[src/rtl/mem_port_arbiter_pkg.sv]
// Shared types for the memory port arbiter: sequencer states, requester IDs, default widths.
package mem_arb_pkg;

    localparam int DEF_ADDR_W = 8;
    localparam int DEF_DATA_W = 8;

    typedef enum logic [2:0] {
        IDLE = 3'd0,
        RD   = 3'd1,
        XF   = 3'd2,
        WR   = 3'd3,
        DN   = 3'd4
    } state_e;

    typedef logic req_id_t;

    localparam req_id_t REQ_CPU = 1'b0;
    localparam req_id_t REQ_LD  = 1'b1;

    // First sequencer state of a granted transaction.
    function automatic state_e first_state(input logic we);
        return we ? WR : RD;
    endfunction

endpackage

[src/rtl/mem_port_arbiter_if.sv]
// Requester and memory-side signals of the arbiter; slave is the arbiter view, master the environment view.
interface mem_port_arbiter_if
    import mem_arb_pkg::*;
#(
    parameter int ADDR_W = DEF_ADDR_W,
    parameter int DATA_W = DEF_DATA_W
);
    logic              cpu_req;
    logic              cpu_we;
    logic [ADDR_W-1:0] cpu_addr;
    logic [DATA_W-1:0] cpu_wdata;
    logic              cpu_gnt;
    logic              cpu_done;
    logic [DATA_W-1:0] cpu_rdata;

    logic              ld_req;
    logic              ld_we;
    logic [ADDR_W-1:0] ld_addr;
    logic [DATA_W-1:0] ld_wdata;
    logic              ld_gnt;
    logic              ld_done;
    logic [DATA_W-1:0] ld_rdata;

    logic [ADDR_W-1:0] mem_addr;
    logic [DATA_W-1:0] mem_wdata;
    logic              mem_rd;
    logic              mem_xfer;
    logic              mem_we;
    logic [DATA_W-1:0] mem_rdata;

    modport slave (
        input  cpu_req, cpu_we, cpu_addr, cpu_wdata,
        input  ld_req, ld_we, ld_addr, ld_wdata,
        input  mem_rdata,
        output cpu_gnt, cpu_done, cpu_rdata,
        output ld_gnt, ld_done, ld_rdata,
        output mem_addr, mem_wdata, mem_rd, mem_xfer, mem_we
    );

    modport master (
        output cpu_req, cpu_we, cpu_addr, cpu_wdata,
        output ld_req, ld_we, ld_addr, ld_wdata,
        output mem_rdata,
        input  cpu_gnt, cpu_done, cpu_rdata,
        input  ld_gnt, ld_done, ld_rdata,
        input  mem_addr, mem_wdata, mem_rd, mem_xfer, mem_we
    );

endinterface

[src/rtl/mem_port_arbiter_rr_pick2.sv]
// Combinational two-way round-robin pick: on a tie the requester not served last wins.
module rr_pick2
    import mem_arb_pkg::*;
(
    input  logic [1:0] req,
    input  req_id_t    last,
    output req_id_t    winner,
    output logic       any
);

    always_comb begin
        any    = |req;
        winner = REQ_CPU;
        if (&req) begin
            winner = ~last;
        end else if (req[REQ_LD]) begin
            winner = REQ_LD;
        end
    end

endmodule

[src/rtl/mem_port_arbiter.sv]
// Shares one memory port between CPU and loader; reads take 3 cycles from sampling, writes 2.
// A requester holds req until its done pulse; the loser of a tie waits and wins the next IDLE.
module mem_port_arbiter
    import mem_arb_pkg::*;
#(
    parameter int ADDR_W = DEF_ADDR_W,
    parameter int DATA_W = DEF_DATA_W
) (
    input  logic              clk,
    input  logic              CLR,
    mem_port_arbiter_if.slave bus
);

    typedef struct packed {
        req_id_t           owner;
        logic              we;
        logic [ADDR_W-1:0] addr;
        logic [DATA_W-1:0] wdata;
    } txn_t;

    state_e            state_q, state_d;
    txn_t              txn_q, txn_d;
    req_id_t           last_q, last_d;
    logic [DATA_W-1:0] cpu_rdata_q, cpu_rdata_d;
    logic [DATA_W-1:0] ld_rdata_q, ld_rdata_d;

    req_id_t pick_winner;
    logic    pick_any;
    logic    active;

    rr_pick2 u_pick (
        .req    ({bus.ld_req, bus.cpu_req}),
        .last   (last_q),
        .winner (pick_winner),
        .any    (pick_any)
    );

    // Pointer resets to the loader so the CPU wins the first tie.
    always_ff @(posedge clk or posedge CLR) begin
        if (CLR) begin
            state_q     <= IDLE;
            txn_q       <= '0;
            last_q      <= REQ_LD;
            cpu_rdata_q <= '0;
            ld_rdata_q  <= '0;
        end else begin
            state_q     <= state_d;
            txn_q       <= txn_d;
            last_q      <= last_d;
            cpu_rdata_q <= cpu_rdata_d;
            ld_rdata_q  <= ld_rdata_d;
        end
    end

    always_comb begin
        state_d     = state_q;
        txn_d       = txn_q;
        last_d      = last_q;
        cpu_rdata_d = cpu_rdata_q;
        ld_rdata_d  = ld_rdata_q;

        case (state_q)
            IDLE: begin
                if (pick_any) begin
                    txn_d.owner = pick_winner;
                    if (pick_winner == REQ_LD) begin
                        txn_d.we    = bus.ld_we;
                        txn_d.addr  = bus.ld_addr;
                        txn_d.wdata = bus.ld_wdata;
                    end else begin
                        txn_d.we    = bus.cpu_we;
                        txn_d.addr  = bus.cpu_addr;
                        txn_d.wdata = bus.cpu_wdata;
                    end
                    state_d = first_state(txn_d.we);
                end
            end
            RD: state_d = XF;
            XF: begin
                if (txn_q.owner == REQ_LD) begin
                    ld_rdata_d = bus.mem_rdata;
                end else begin
                    cpu_rdata_d = bus.mem_rdata;
                end
                state_d = DN;
            end
            WR: state_d = DN;
            DN: begin
                last_d  = txn_q.owner;
                state_d = IDLE;
            end
            default: state_d = IDLE;
        endcase
    end

    // Moore decode from registered state only, so reset drops every strobe immediately.
    assign active        = (state_q != IDLE);
    assign bus.cpu_gnt   = active && (txn_q.owner == REQ_CPU);
    assign bus.ld_gnt    = active && (txn_q.owner == REQ_LD);
    assign bus.cpu_done  = (state_q == DN) && (txn_q.owner == REQ_CPU);
    assign bus.ld_done   = (state_q == DN) && (txn_q.owner == REQ_LD);
    assign bus.cpu_rdata = cpu_rdata_q;
    assign bus.ld_rdata  = ld_rdata_q;
    assign bus.mem_addr  = active ? txn_q.addr : '0;
    assign bus.mem_wdata = active ? txn_q.wdata : '0;
    assign bus.mem_rd    = (state_q == RD);
    assign bus.mem_xfer  = (state_q == XF);
    assign bus.mem_we    = (state_q == WR);

    a_gnt_excl: assert property (@(posedge clk) disable iff (CLR)
        !(bus.cpu_gnt && bus.ld_gnt));
    a_strobe_excl: assert property (@(posedge clk) disable iff (CLR)
        $onehot0({bus.mem_rd, bus.mem_xfer, bus.mem_we}));

endmodule

[src/flat_wrapper.sv]
// flat-port wrapper written by rule: the top's interface ports become plain ports
module mem_port_arbiter_flat import mem_arb_pkg::*;
#(
    parameter int ADDR_W = DEF_ADDR_W,
    parameter int DATA_W = DEF_DATA_W
)
  (clk, CLR, bus_cpu_req, bus_cpu_we, bus_cpu_addr, bus_cpu_wdata, bus_ld_req, bus_ld_we, bus_ld_addr, bus_ld_wdata, bus_mem_rdata, bus_cpu_gnt, bus_cpu_done, bus_cpu_rdata, bus_ld_gnt, bus_ld_done, bus_ld_rdata, bus_mem_addr, bus_mem_wdata, bus_mem_rd, bus_mem_xfer, bus_mem_we);
  mem_port_arbiter_if #(.ADDR_W(ADDR_W), .DATA_W(DATA_W)) bus_i ();
  input  logic clk;
  input  logic CLR;
  input wire logic [$bits(bus_i.cpu_req)-1:0] bus_cpu_req;
  input wire logic [$bits(bus_i.cpu_we)-1:0] bus_cpu_we;
  input wire logic [$bits(bus_i.cpu_addr)-1:0] bus_cpu_addr;
  input wire logic [$bits(bus_i.cpu_wdata)-1:0] bus_cpu_wdata;
  input wire logic [$bits(bus_i.ld_req)-1:0] bus_ld_req;
  input wire logic [$bits(bus_i.ld_we)-1:0] bus_ld_we;
  input wire logic [$bits(bus_i.ld_addr)-1:0] bus_ld_addr;
  input wire logic [$bits(bus_i.ld_wdata)-1:0] bus_ld_wdata;
  input wire logic [$bits(bus_i.mem_rdata)-1:0] bus_mem_rdata;
  output wire logic [$bits(bus_i.cpu_gnt)-1:0] bus_cpu_gnt;
  output wire logic [$bits(bus_i.cpu_done)-1:0] bus_cpu_done;
  output wire logic [$bits(bus_i.cpu_rdata)-1:0] bus_cpu_rdata;
  output wire logic [$bits(bus_i.ld_gnt)-1:0] bus_ld_gnt;
  output wire logic [$bits(bus_i.ld_done)-1:0] bus_ld_done;
  output wire logic [$bits(bus_i.ld_rdata)-1:0] bus_ld_rdata;
  output wire logic [$bits(bus_i.mem_addr)-1:0] bus_mem_addr;
  output wire logic [$bits(bus_i.mem_wdata)-1:0] bus_mem_wdata;
  output wire logic [$bits(bus_i.mem_rd)-1:0] bus_mem_rd;
  output wire logic [$bits(bus_i.mem_xfer)-1:0] bus_mem_xfer;
  output wire logic [$bits(bus_i.mem_we)-1:0] bus_mem_we;
  assign bus_i.cpu_req = bus_cpu_req;
  assign bus_i.cpu_we = bus_cpu_we;
  assign bus_i.cpu_addr = bus_cpu_addr;
  assign bus_i.cpu_wdata = bus_cpu_wdata;
  assign bus_i.ld_req = bus_ld_req;
  assign bus_i.ld_we = bus_ld_we;
  assign bus_i.ld_addr = bus_ld_addr;
  assign bus_i.ld_wdata = bus_ld_wdata;
  assign bus_i.mem_rdata = bus_mem_rdata;
  assign bus_cpu_gnt = bus_i.cpu_gnt;
  assign bus_cpu_done = bus_i.cpu_done;
  assign bus_cpu_rdata = bus_i.cpu_rdata;
  assign bus_ld_gnt = bus_i.ld_gnt;
  assign bus_ld_done = bus_i.ld_done;
  assign bus_ld_rdata = bus_i.ld_rdata;
  assign bus_mem_addr = bus_i.mem_addr;
  assign bus_mem_wdata = bus_i.mem_wdata;
  assign bus_mem_rd = bus_i.mem_rd;
  assign bus_mem_xfer = bus_i.mem_xfer;
  assign bus_mem_we = bus_i.mem_we;
  mem_port_arbiter #(.ADDR_W(ADDR_W), .DATA_W(DATA_W)) u_core (.clk(clk), .CLR(CLR), .bus(bus_i));
endmodule
[config.mk]
export PLATFORM = asap7
export DESIGN_NAME = mem_port_arbiter_flat
export DESIGN_NICKNAME = d
export VERILOG_FILES = /design/src/rtl/mem_port_arbiter_pkg.sv /design/src/rtl/mem_port_arbiter_if.sv /design/src/rtl/mem_port_arbiter_rr_pick2.sv /design/src/rtl/mem_port_arbiter.sv /design/src/flat_wrapper.sv
export SDC_FILE = /design/constraint.sdc
export NUM_CORES = 1
export LEC_CHECK = 0
export BUFFER_PORTS_ARGS = -buffer_cell BUFx2_ASAP7_75t_R
export CAP_MARGIN = 20
export CORE_MARGIN = 1
export CORE_UTILIZATION = 46
export CORNER = TC
export DETAILED_ROUTE_END_ITERATION = 8
export GPL_ROUTABILITY_DRIVEN = 1
export HOLD_SLACK_MARGIN = 10.0
export PLACE_DENSITY = 0.76
export SYNTH_ARGS = -nofsm -noshare
export SYNTH_HDL_FRONTEND = slang
export SYNTH_SLANG_ARGS = --single-unit
[constraint.sdc]
# times in ps, capacitances in fF
create_clock -name clk -period 215 [get_ports clk]
set_input_delay 10.75 -clock clk [delete_from_list [all_inputs] [get_ports clk]]
set_output_delay 10.75 -clock clk [all_outputs]
set_load 2 [all_outputs]
==> impl_results.md <==
* Wire length per cell at 1.640 um
* CTS Sinks at 37
* Root Buffer: BUFx2
* Most common cell after layout, fill and taps aside: BUFx2
* Maximum number of pins on one net before global-route repair at 20
* Failing checks: setup timing
* TritonCTS clock tree: built
* Max Root-Sink Buffers at 2
* Die width at 10.01 um
* CP Launch Type: flop
* Unrepaired setup endpoints after global routing: true
* Dpl ws at 7.086 ps
* Max-Cap Viols at 0
* DRT Wirelength at around 750 um
* Synth Cell Area at 29.51 um^2
* Commonest non-fill, non-tap cells in the layout: 118 x BUFx2, 37 x DFFASRHQNx1, 37 x TIEHIx1
* Port Buf Inserts at 84
* DP Wirelength at about 480 um
* Vias per std cell at about 5.7
* Later-pin clock latency in the skew report at a little over 50 ps
* Pleak at 37.58 nW
* Final worst path period need at 253.4 ps
* Slew Viols, Final at 0
* Worst-path clk slew at about 32 ps
* Period utilisation layout at 117.9%
* Worst R2R End: u_core.txn_q[13]
* Post-layout nets at between 400 and 500
* Cell total after placement at around 390
* Die Area at between 100 and 150 um^2
* Vias in the first global route at ~2500
* Height of the die at 10.01 um
* First-pass GRT wire length at 1.154 mm
* Fin area at 48.27 um^2
* Finished Layout Cells at around 460
* FP Rows at 29
* Initial Util at a little under half
* Drt drc at 0
* Routed vias at 2602
* Worst Max-Slew Pin Slew at roughly 110 ps
* Final worst slack at -38.41 ps
* Placed Area at around 39 um^2
* Routability cong. at approximately 0.55
* Setup Skew at around 4.5 ps
* Mean Syn Cell Area at around 0.14 um^2
* Gate Count Post-Synth at between 200 and 250
* Sum Neg Setup Slack at -1371 ps
* Slew margin rel. at between 60% and 70%
* RR Startpoint: u_core.state_q[0]
* Type of the worst min-delay path: in -> async
* FF-to-FF path depth at 6
* ANT nets after route at 0
* Top fanout value on the critical path at 7
* Max H-tree Level at 2
* Post-layout utilization of the core at 77.67%
* R2R setup slack at -38 ps
* Initial drt markers at between 40 and 50
* Diode count at 0
* # setup viols final at 57
* Power consumption at around 1.7 mW
* Seq/Total Area, Yosys at roughly 48%
* TritonRoute pass-1 iters at 3
* Multi-input gate area at approximately 15 um^2
* Crit path kind: reg -> reg
* Number of distinct library cells after synthesis at 21
* Worst Setup End Kind: flop
* Fmax at roughly 3900 MHz
* Fraction of layout cells with a size suffix above 1 at between 60% and 70%
* Peak VDD IR at 9.186 mV
* Total gr overflow at 0
* Syn. warnings at 1
* Number of CTS-inserted buffers at 5
* Core area at around 62 um^2
* Fin. Hold Viols at 0
* Register bit total from synthesis at 37
* Data arrival time of the critical path at 288 ps
* Pwr per Cell Area at 34600 nW/um^2
* Total track usage at between 8 and 9%
* Area Growth Syn to Fin at 63.59%
* Outcome: complete, but fails checks
* Io pins at 85
* Critical Path RT at between 200 and 250 ps
* Hold_ws at 11.86 ps
* FF+latch area at ~14 um^2
* Filler cell count at between 200 and 300
cells in the mapped netlist:
library cell / instances / area (um^2)
OR3x1: 1 / 0.08748
AND3x1: 3 / 0.2624
OA211x2: 18 / 2.100
NAND2x1: 32 / 2.799
AO21x1: 17 / 1.487
AND2x2: 1 / 0.08748
OAI21x1: 1 / 0.1166
BUFx2: 3 / 0.2187
DFFASRHQNx1: 37 / 14.03
AO21x2: 1 / 0.1021
BUFx3: 8 / 0.6998
INVx2: 2 / 0.1166
OR4x1: 2 / 0.2041
INVx1: 23 / 1.006
TIEHIx1: 1 / 0.04374
AOI21x1: 1 / 0.1166
AND3x4: 1 / 0.2041
BUFx6f: 4 / 0.5832
NOR2x1: 20 / 1.750
OA21x2: 33 / 3.368
AO22x1: 1 / 0.1312
cell type report:
type / instances / share of cell area, %
Tap cell: 58 / 3.503
Multi-Input combinational cell: 132 / 30.78
Clock buffer: 6 / 1.178
Tie cell: 37 / 3.352
Sequential cell: 37 / 29.05
Inverter: 25 / 2.386
Timing Repair Buffer: 163 / 29.75
routing by layer:
| metal | GRT usage [%] | vias to the layer above | routed length [um] |
|---|---|---|---|
| M6 | 0 | 0 | 0 |
| M4 | 4.653 | 42 | 91 |
| M3 | 18.48 | 178 | 388 |
| M5 | 3.191 | 0 | 33 |
| M2 | 17.60 | 1351 | 237 |
| M7 | 0 | - | 0 |
| M1 | - | 1031 | - |
logic make-up (layout without fill, tap and decap cells):
family,count (synthesis),count (layout),share of synthesized area [%]
AO/OA/AOI/OAI,72,72,25.15
buffers and inverters,40,194,8.893
flip-flops,37,37,47.53
other,1,37,0.1482
AND/OR/NAND/NOR,60,60,18.28
where the power goes:
group          leakage [nW]  internal [mW]  switching (mW)
clock                 0.648         0.0433          0.0620
sequential             6.83          0.365           0.120
combinational          30.1          0.611           0.468
total                  37.6           1.02           0.651
worst max-delay path, stage by stage (launching register included):
cell,delay (ps)
DFFASRHQNx1,74
AND3x4,44
BUFx6f,21
OAI21x1,19
BUFx10,36
NAND2x2,15
OA21x2,23
flip-flops by register name, indices dropped and copies added, names as in the netlist:
register	cells
u_core.bus.cpu_rdata	8
u_core.last_q	1
u_core.state_q	3
u_core.bus.ld_rdata	8
u_core.txn_q	17
worst max-delay path by stage:
stage | to | slack (ps) | startpoint
CTS | bus_cpu_done | -39 | u_core.state_q[1]
global route | bus_cpu_done | -46 | u_core.state_q[0]
detailed placement | bus_cpu_done | 7 | u_core.state_q[1]
global placement | u_core.bus.cpu_rdata[0] | 9 | u_core.txn_q[17]
finish | u_core.txn_q[13] | -38 | u_core.state_q[0]
floorplan | u_core.txn_q[10] | -11 | u_core.state_q[2]
repair_timing:
item,4_1_cts,5_1_grt
setup endpoints to repair,30,58
gates cloned,4,2
endpoints found under the hold margin,41,20
pin swaps,5,5
hold buffers,37,15
gates resized for setup,56,34
setup buffers,5,5
No activity file was read; power rests on OpenSTA's default activity.
